==> config.mk <==
export PLATFORM = asap7
export DESIGN_NAME = uart_prot_trig
export DESIGN_NICKNAME = d
export VERILOG_FILES = /design/src/rtl/uart_prot_trig.sv
export SDC_FILE = /design/constraint.sdc
export NUM_CORES = 1
export LEC_CHECK = 0
export BUFFER_PORTS_ARGS = -buffer_cell BUFx3_ASAP7_75t_R
export CORE_MARGIN = 1.2
export CORE_UTILIZATION = 43
export CORNER = WC
export DETAILED_ROUTE_END_ITERATION = 7
export PLACE_DENSITY = 0.75
export SLEW_MARGIN = 10
export SYNTH_ARGS = -nofsm -noshare
export SYNTH_HDL_FRONTEND = slang
export SYNTH_SLANG_ARGS = --single-unit
==> constraint.sdc <==
# times in ps, capacitances in fF
create_clock -name clk -period 510 [get_ports clk]
set_input_delay 25.5 -clock clk [delete_from_list [all_inputs] [get_ports clk]]
set_output_delay 25.5 -clock clk [all_outputs]
set_load 1 [all_outputs]
==> src/rtl/uart_prot_trig.sv <==
// UART protocol trigger: receives 8N1 frames on RX and pulses UART_trig when a
// valid frame matches the masked compare value while armed.
module uart_prot_trig #(
  parameter int BAUD_W = 16
) (
  input  logic              clk,
  input  logic              rst_n,
  input  logic              RX,
  input  logic [BAUD_W-1:0] baud_cnt,
  input  logic [7:0]        match,
  input  logic [7:0]        mask,
  input  logic              armed,
  output logic              UART_trig,
  output logic              frm_err,
  output logic [7:0]        rx_data,
  output logic              busy
);

  typedef enum logic [1:0] {
    IDLE,
    START,
    DATA,
    STOP
  } state_t;

  state_t            state;
  logic              sync1;
  logic              sync2;
  logic              edge_q;
  logic              pend;
  logic [BAUD_W-1:0] period;
  logic [BAUD_W-1:0] cnt;
  logic [BAUD_W-1:0] per_next;
  logic [2:0]        bit_idx;
  logic [7:0]        shift;
  logic              fall;
  logic              expire;
  logic              hit;

  assign fall     = edge_q & ~sync2;
  assign expire   = (cnt <= BAUD_W'(1));
  assign per_next = (baud_cnt < BAUD_W'(2)) ? BAUD_W'(2) : baud_cnt;
  assign hit      = (((shift ^ match) & ~mask) == 8'h00);
  assign busy     = (state != IDLE);

  always_ff @(posedge clk) begin
    if (!rst_n) begin
      sync1  <= 1'b1;
      sync2  <= 1'b1;
      edge_q <= 1'b1;
    end else begin
      sync1  <= RX;
      sync2  <= sync1;
      edge_q <= sync2;
    end
  end

  always_ff @(posedge clk) begin
    if (!rst_n) begin
      state     <= IDLE;
      period    <= '0;
      cnt       <= '0;
      bit_idx   <= '0;
      shift     <= '0;
      pend      <= 1'b0;
      UART_trig <= 1'b0;
      frm_err   <= 1'b0;
      rx_data   <= '0;
    end else begin
      UART_trig <= 1'b0;
      frm_err   <= 1'b0;
      case (state)
        IDLE: begin
          pend <= 1'b0;
          if (fall || pend) begin
            period <= per_next;
            cnt    <= per_next >> 1;
            state  <= START;
          end
        end
        START: begin
          if (expire) begin
            if (sync2) begin
              state <= IDLE;
            end else begin
              state   <= DATA;
              cnt     <= period;
              bit_idx <= '0;
            end
          end else begin
            cnt <= cnt - BAUD_W'(1);
          end
        end
        DATA: begin
          if (expire) begin
            shift <= {sync2, shift[7:1]};
            cnt   <= period;
            if (bit_idx == 3'd7) begin
              state <= STOP;
            end else begin
              bit_idx <= bit_idx + 3'd1;
            end
          end else begin
            cnt <= cnt - BAUD_W'(1);
          end
        end
        STOP: begin
          // An edge seen here would otherwise be gone by the time IDLE looks.
          if (fall) begin
            pend <= 1'b1;
          end
          if (expire) begin
            state <= IDLE;
            if (sync2) begin
              rx_data   <= shift;
              UART_trig <= armed & hit;
            end else begin
              frm_err <= 1'b1;
            end
          end else begin
            cnt <= cnt - BAUD_W'(1);
          end
        end
        default: state <= IDLE;
      endcase
    end
  end

endmodule

==> impl_metrics.toml, run 1 <==
[logic_synthesis]
yosysWarnings = 1
synthArstFlopShare_pct = 0
syn_inst = 406
synth_ff_type = "DFFHQNx1"
yosysUniqueCellTypes = 35
yosysTopAreaCellShare_pct = 33.8
yosysTopAreaCell = "DFFHQNx1"
synth_fp_nets = 442
synth_area_leaders = "DFFHQNx1, OA211x2, BUFx2, NAND2x1, XOR2x2"
synth_seq_cells = 59
synth_seq_area_share_pct = 33.8
synthesis.area_sq_um = 51.0
syn_avg_cell_area_sq_um = 0.126

[timing]
setup_viol = 0
layout_setup_ws_ps = 46.7
fmax_mhz = 2160
maxSlewViolCount = 0
fin_setup_tns_ps = 0
clock_skew_ps = 6.19
min_period_over_period_pct = 90.8
grt_setup_unrepaired = "false"
slew_headroom_pct = 38.7
period_needed_ps = 463
hold_viol = 0
tightest_slew_ps = 196

[layout]
final-instance-count-excl-fill = 500
drive_above_1_share_pct = 41.5
final_common_cell = "DFFHQNx1"
final_cell_mix = "DFFHQNx1, INVx1, BUFx3, OA211x2, NAND2x1"
fin_nets = 453
n_antenna_cell = 0
syn2layout_area_growth_pct = 7.58

[worst_setup_path]
critical_path_class = "reg2reg"
critPathRequiredTime_ps = 581
crit_arrival_ps = 534
critPathMaxFanout = 14
startpoint_type = "flop"
endpoint_kind = "flop"

[place]
dp.cells = 476
place_ws_ps = 51.9
globalplace.congestion = 0.540
dp_hpwl_um = 642
io_buffers = 46

[cts]
cts_tree = "built"
cts_hold_buf = 8
htreeDepth = 3
clkTransAtPathRegs_ps = 33
cts-resized-gates = 0
numCtsBuffers = 9
clk_latency_ps = 90
root_buffer = "BUFx4"
cts_sinks = 59
cts_buffer_depth = 2
cts_setup_buffers = 0

[power_and_ir_drop]
p_leak_nw = 694
powerDensity_nw_per_um2 = 5050
ir_worst_vdd_mv = 2.70

[route]
avgViaCountPerCell = 7.12
route.vias.total = 3562
drc = 0
first_pass_iters = 4
wl_per_cell_um = 1.87
drt_iter0_drc = 172
ant_nets = 0
wirelength_um = 934

[grt]
grt_pass1_vias = 3332
grt_overflow_total = 0
grt_max_degree = 61
grt_pass1_wl_um = 1510
track_usage_pct = 6.52

[floorplan]
dieArea_sq_um = 177
rows = 39
start_util_pct = 44.8
ios = 47
die_x_um = 13.3
core_region_area_sq_um = 114
die_h_um = 13.3

[run]
drv_cap = 0

[min_path]
hold_class = "in2reg"

[run_status]
status = "completed"
==> final timing paths <==
| path | startpoint | end | slack, ps | cells past startpoint |
|---|---|---|---|---|
| worst max register to register | cnt[8] | bit_idx[1] | 47 | 6 |
| worst min-delay path | RX | sync1 | 7 | 5 |
| worst max-delay path | cnt[8] | bit_idx[1] | 47 | 6 |
| worst min register to register | sync1 | sync2 | 70 | 1 |
==> logic make-up (layout without fill, tap and decap cells) <==
kind of cell,count (synthesis),count (layout),share of synthesized area (%)
fa+ha+maj,1,1,0.286
compound gates,109,109,25.2
xor+xnor,17,17,5.35
simple gates,102,102,19.1
flops,59,59,33.8
buf+inv,118,134,16.4
==> Yosys cell counts (3+ instances only) <==
| master | n |
|---|---|
| OA21x2 | 11 |
| BUFx3 | 7 |
| BUFx2 | 48 |
| BUFx4f | 3 |
| OA211x2 | 44 |
| NOR2x1 | 12 |
| NAND2x1 | 29 |
| AND5x1 | 5 |
| BUFx6f | 8 |
| AND4x1 | 11 |
| OR3x1 | 17 |
| AOI22x1 | 6 |
| AND4x2 | 3 |
| OAI21x1 | 14 |
| INVx1 | 50 |
| AO221x1 | 8 |
| OR4x1 | 3 |
| AND3x1 | 10 |
| AO32x1 | 7 |
| AND2x2 | 7 |
| XOR2x2 | 15 |
| DFFHQNx1 | 59 |
| AOI21x1 | 4 |
| AO21x1 | 10 |
==> registers in the layout, indices dropped and copies added (netlist names) <==
signal     cells
frm_err        1
cnt           16
sync2          1
shift          8
UART_trig      1
period        16
pend           1
bit_idx        3
state          2
edge_q         1
rx_data        8
sync1          1
==> layer usage <==
layer | vias up | part of all wire, % | wire length, um | GRT usage (%)
M3 | 238 | 47 | 441 | 12.4
M1 | 1406 | - | - | -
M5 | 0 | 6.0 | 56 | 3.72
M4 | 52 | 9.0 | 84 | 1.46
M2 | 1866 | 38 | 352 | 14.5
M7 | - | 0 | 0 | 0
M6 | 0 | 0 | 0 | 0
==> cell type report <==
| cell class | instances | area [sq um] |
|---|---|---|
| clock buffer | 14 | 1.87 |
| tap | 78 | 2.27 |
| clock inverter | 2 | 0.146 |
| multi-input combinational | 229 | 25.4 |
| fill | 583 | 58.9 |
| sequential | 59 | 17.2 |
| timing repair buffer | 68 | 5.73 |
| inverter | 50 | 2.19 |
==> critical path, stage by stage (launching register included) <==
cell	delay, ps
DFFHQNx1	108
AND4x2	84
AND4x2	64
BUFx3	51
OA21x2	54
AND4x1	49
OA21x2	33
==> stage by stage <==
stage / power [W] / instance area [sq um] / hold WS, ps / util (%)
after global routing: 0.000285 / 54.8 / 3.81 / 48.2
after floorplan: 0.000182 / 51.0 / 27.7 / -
after detailed placement: 0.000185 / 52.2 / 53.9 / 45.9
final: 0.000277 / 54.8 / 7.23 / 48.2
after CTS: 0.000277 / 54.8 / 7.37 / 48.2
after global placement: 0.000184 / 52.2 / 53.9 / 45.9
==> power breakdown <==
group	internal [W]	switching, W
clock	0.0000548	0.0000399
combinational	0.0000322	0.0000318
sequential	0.000114	0.00000359
total	0.000201	0.0000752
(Power assumes the default switching activity.)
==> run 2: changes to the inputs <==
--- a/config.mk
+++ b/config.mk
@@ -7,10 +7,10 @@
 export LEC_CHECK = 0
 export BUFFER_PORTS_ARGS = -buffer_cell BUFx3_ASAP7_75t_R
 export CORE_MARGIN = 1.2
-export CORE_UTILIZATION = 43
+export CORE_UTILIZATION = 40
 export CORNER = WC
 export DETAILED_ROUTE_END_ITERATION = 7
-export PLACE_DENSITY = 0.75
+export PLACE_DENSITY = 0.71
 export SLEW_MARGIN = 10
 export SYNTH_ARGS = -nofsm -noshare
 export SYNTH_HDL_FRONTEND = slang
==> run 2 against run 1 <==
  * Sequential power about the same
  * Clock skew is 0.34 ps lower
  * Flip-flop and latch count did not move
  * Non-clock buffer count decreased by 1
  * Cell area grew 0.48%
  * Fmax is 1.0% lower
  * Worst setup slack got worse by 4.8 ps
  * Hold slack better by 0.32 ps
  * Critical path type unchanged
  * Largest power group unchanged
  * Combinational power down 0.8%
  * Register-to-register slack got worse by 5 ps
  * Routed wire length up 0.11%
==> impl_metrics.toml, run 2 (synthesis gave the netlist of run 1 again) <==
[timing]
period_needed_ps = 468
hold_viol = 0
tightest_slew_ps = 215
setup_viol = 0
grt_setup_unrepaired = "false"
layout_setup_ws_ps = 41.9
slew_headroom_pct = 32.9
fin_setup_tns_ps = 0
maxSlewViolCount = 0
min_period_over_period_pct = 91.8
fmax_mhz = 2140
clock_skew_ps = 5.85

[layout]
fin_nets = 452
syn2layout_area_growth_pct = 8.09
final_common_cell = "DFFHQNx1"
final_cell_mix = "DFFHQNx1, INVx1, BUFx3, OA211x2, NAND2x1"
regArea_sq_um = 17.2
fin_area_sq_um = 55.1
n_antenna_cell = 0
nFillCells = 583
drive_above_1_share_pct = 41.3
largest_registers = "cnt: 16 flops, period: 16 flops"
multiInputGateArea_sq_um = 25.4

[worst_setup_path]
cpLargestDelayFamily = "simple AND/OR/NAND/NOR gates"
crit_arrival_ps = 536
critPathRequiredTime_ps = 578
cpPeakStageDelay_ps = 103
startpoint_type = "flop"
critical_path_class = "reg2reg"
r2r_end = "bit_idx[1]"
critPathBufInv = 1
r2r_slack_ps = 42
worstPathCellList = "AND4x2 > AND4x2 > BUFx3 > OA21x2 > AND4x1 > OA21x2"
r2r_start = "cnt[4]"
rr_worst_depth = 6
worst_path_max_delay_cell = "DFFHQNx1"
critPathMaxFanout = 14
endpoint_kind = "flop"

[cts]
cts_hold_buf = 8
clkTransAtPathRegs_ps = 32
root_buffer = "BUFx4"
cts_setup_buffers = 0
cts_buffer_depth = 2
numCtsBuffers = 9
htreeDepth = 3
cts_tree = "built"
cts_sinks = 59
cts-resized-gates = 0
clk_latency_ps = 89

[route]
avgViaCountPerCell = 7.02
routed-wl-m3_um = 449
wl_m4_um = 67
first_pass_iters = 4
route.vias.total = 3529
drt_iter0_drc = 90
wirelength_um = 935
drc = 0
wl_per_cell_um = 1.86
ant_nets = 0
highest_layer = "M5"
drt-m2-wl_um = 361

[grt]
track_usage_pct = 6.03
grt_overflow_total = 0
grt_pass1_vias = 3361
grt_pass1_wl_um = 1520
grt_max_degree = 61

[power_and_ir_drop]
powerDensity_nw_per_um2 = 5190
power_frac_comb_pct = 22.4
p_int_w = 0.000210
p_leak_nw = 699
p_seq_share_pct = 41.2
power.clock.fraction_pct = 36.4
switching_share_pct = 26.2
power_switching_w = 0.0000749
power.total_w = 0.000286
ir_worst_vdd_mv = 2.17

[place]
dp_hpwl_um = 667
globalplace.congestion = 0.572
place_ws_ps = 46.7
io_buffers = 46
dpl_cell_area_sq_um = 52.3

[run_status]
status = "completed"

[min_path]
min_to = "sync1"
holdPathStages = 5
min_from = "RX"
hold_class = "in2reg"

[floorplan]
start_util_pct = 41.0
dieArea_sq_um = 187
die_h_um = 13.7
rows = 41
die_x_um = 13.7
ios = 47
core_region_area_sq_um = 124

[run]
drv_cap = 0
-- run 2: cell types whose count changed in the layout (fill, tap and decap cells not counted), sizes merged --
cell	delta
INV	-1
-- run 2: worst max path at each step --
stage	from	end	slack, ps	cells after the start
2_1_floorplan	cnt[5]	rx_data[6]	55	8
5_1_grt	cnt[4]	bit_idx[1]	27	6
3_5_place_dp	cnt[4]	bit_idx[1]	47	6
3_3_place_gp	cnt[4]	bit_idx[1]	53	6
4_1_cts	cnt[4]	bit_idx[1]	44	6
6_report	cnt[4]	bit_idx[1]	42	6
-- run 2: stage by stage --
step           std cells  hold WS [ps]  util, %
4_1_cts              503          4.16     44.3
5_1_grt              503          2.94     44.3
6_report             503          7.55     44.3
2_1_floorplan        406          27.7        -
3_5_place_dp         479          53.3     42.0
3_3_place_gp         479          52.7     42.0
-- run 2: power groups by stage --
| stage | clock (W) | sequential (W) | combinational [W] |
|---|---|---|---|
| after global routing | 0.000109 | 0.000118 | 0.0000665 |
| after CTS | 0.000105 | 0.000118 | 0.0000638 |
| after detailed placement | 0 | 0.000122 | 0.0000626 |
| after global placement | 0 | 0.000122 | 0.0000622 |
| after floorplan | 0 | 0.000122 | 0.0000596 |
| final | 0.000104 | 0.000118 | 0.0000640 |
-- run 2: layout make-up --
type,count,share of cell area (%)
well taps,82,4.34
clock inverters,1,0.132
repair buffers,67,10.3
inverters,50,3.97
flip-flops and latches,59,31.2
multi-input cells,229,46.1
clock buffers,15,3.92
-- run 2: routing by layer --
| layer | track usage (%) | vias up |
|---|---|---|
| M1 | - | 1404 |
| M2 | 13.5 | 1886 |
| M5 | 3.27 | 0 |
| M3 | 11.4 | 182 |
| M7 | 0 | - |
| M4 | 1.43 | 57 |
| M6 | 0 | 0 |
-- run 2: worst register-to-register path, stage delays in order, from the launching register on --
cell	delay (ps)
DFFHQNx1	103
AND4x2	90
AND4x2	68
BUFx3	50
OA21x2	55
AND4x1	49
OA21x2	33
==> run 3: changes to the inputs <==
--- a/config.mk
+++ b/config.mk
@@ -6,7 +6,6 @@
 export NUM_CORES = 1
 export LEC_CHECK = 0
 export BUFFER_PORTS_ARGS = -buffer_cell BUFx3_ASAP7_75t_R
-export CORE_MARGIN = 1.2
 export CORE_UTILIZATION = 40
 export CORNER = WC
 export DETAILED_ROUTE_END_ITERATION = 7
==> constraint.sdc (replaced) <==
# times in ps, capacitances in fF
create_clock -name clk -period 537 [get_ports clk]
set_input_delay 26.85 -clock clk [delete_from_list [all_inputs] [get_ports clk]]
set_output_delay 26.85 -clock clk [all_outputs]
set_load 1 [all_outputs]
==> run 3 against run 2 <==
  * Clock power shrank 39%
  * Sequential share of layout area grew 0.81 points
  * Count of clock-buffer cells in the layout shrank 3
  * First-iteration DRC count grew 54%
  * Total power shrank 18%
  * Routed wire length grew 0.21%
  * Hold slack lost 0.10 ps
  * Core utilization shrank 1.1 points
  * Global-route usage grew 0.61 points
  * Sequential power shrank 4%
  * Cell area shrank 2.5%
  * Flip-flop and latch count is the same
  * Largest cell class unchanged
==> impl_metrics.toml, run 3 (synthesis gave the netlist of run 1 again) <==
[run_status]
status = "completed"

[floorplan]
rows = 41
die_h_um = 13.3
die_x_um = 13.3
core_region_area_sq_um = 124
start_util_pct = 41.0
ios = 47
dieArea_sq_um = 177

[layout]
final_common_cell = "DFFHQNx1"
drive_above_1_share_pct = 40.2
n_antenna_cell = 0
regArea_sq_um = 17.2
nFillCells = 595
multiInputGateArea_sq_um = 25.4
final_cell_mix = "DFFHQNx1, INVx1, BUFx3, OA211x2, NAND2x1"
fin_area_sq_um = 53.7
syn2layout_area_growth_pct = 5.35
fin_nets = 448
largest_registers = "cnt: 16 flops, period: 16 flops"

[timing]
fmax_mhz = 2050
hold-worst-slack_ps = 7.45
slew_headroom_pct = 37.5
setup_viol = 0
min_period_over_period_pct = 90.8
clock_skew_ps = 5.14
maxSlewViolCount = 0
period_needed_ps = 488
hold_viol = 0
tightest_slew_ps = 200
grt_setup_unrepaired = "false"
fin_setup_tns_ps = 0

[route]
first_pass_iters = 4
wirelength_um = 937
route.vias.total = 3534
wl_m4_um = 75
drt_iter0_drc = 139
ant_nets = 0
drt-m2-wl_um = 363
avgViaCountPerCell = 7.14
wl_per_cell_um = 1.89
highest_layer = "M5"
routed-wl-m3_um = 441
drc = 0

[run]
drv_cap = 0

[cts]
numCtsBuffers = 9
clk_latency_ps = 88
htreeDepth = 3
cts_setup_buffers = 0
root_buffer = "BUFx4"
cts_sinks = 59
cts_tree = "built"
cts_buffer_depth = 2
clkTransAtPathRegs_ps = 29

[worst_setup_path]
startpoint_type = "flop"
critPathMaxFanout = 21
critPathRequiredTime_ps = 616
endpoint_kind = "flop"
crit_arrival_ps = 567
r2r_slack_ps = 49
critical_path_class = "reg2reg"

[grt]
grt_max_degree = 61
grt_pass1_wl_um = 1530
grt_pass1_vias = 3330
track_usage_pct = 6.64
grt_overflow_total = 0

[place]
dpl_cell_area_sq_um = 52.0
globalplace.congestion = 0.559
io_buffers = 46
dp_hpwl_um = 654

[min_path]
hold_class = "in2reg"

[power_and_ir_drop]
ir_worst_vdd_mv = 1.62
p_leak_nw = 667
power.total_w = 0.000235
powerDensity_nw_per_um2 = 4380
[run 3: changes by cell type in the layout (fill, tap and decap cells not counted)]
cell	before	now
BUFx10	3	0
BUFx2	19	18
BUFx24	1	0
BUFx3	48	46
BUFx4f	1	2
BUFx6f	1	0
INVx3	1	0
[run 3: timing repair]
action | in CTS | in global routing
hold buffers | 7 | 0
hold endpoints to repair | 6 | 0
gates resized for setup | 0 | 0
[run 3: final timing paths]
| kind | startpoint | endpoint | depth (start not counted) |
|---|---|---|---|
| setup / recovery | cnt[5] | cnt[0] | 5 |
| hold / removal | baud_cnt[15] | cnt[14] | 4 |
| setup reg to reg | cnt[5] | cnt[0] | 5 |
| hold reg to reg | sync1 | sync2 | 1 |
[run 3: per-stage QoR]
| stage | util [%] | std cells | setup slack [ps] |
|---|---|---|---|
| 2_1_floorplan | - | 406 | 82.3 |
| 3_3_place_gp | 41.8 | 476 | 68.6 |
| 3_5_place_dp | 41.8 | 476 | 61.8 |
| 4_1_cts | 43.2 | 495 | 58.1 |
| 5_1_grt | 43.2 | 495 | 35.8 |
| 6_report | 43.2 | 495 | 49.4 |
[run 3: per-layer routing]
| layer | vias to the layer above | track usage [%] |
|---|---|---|
| M3 | 206 | 12.5 |
| M6 | 0 | 0 |
| M7 | - | 0 |
| M1 | 1392 | - |
| M4 | 61 | 1.63 |
| M5 | 0 | 3.34 |
| M2 | 1875 | 15.2 |
[run 3: where the power goes]
group	internal [W]	leakage [nW]	switching, W
logic	0.0000298	492	0.0000288
registers	0.000108	155	0.00000413
clock network	0.0000302	19.6	0.0000334
total	0.000168	667	0.0000663
[run 3: layout make-up]
| type | count | share of cell area (%) |
|---|---|---|
| clock buffer | 12 | 2.28 |
| inverter | 50 | 4.07 |
| multi-input combinational | 229 | 47.4 |
| sequential | 59 | 32.0 |
| tap | 82 | 4.45 |
| timing repair buffer | 63 | 9.80 |
[run 3: worst max-delay path, cell delays in order (launching register included)]
cell      delay, ps
DFFHQNx1        105
AND4x2           91
AND4x2           83
MAJx3            97
OA222x2          79
AOI21x1          15
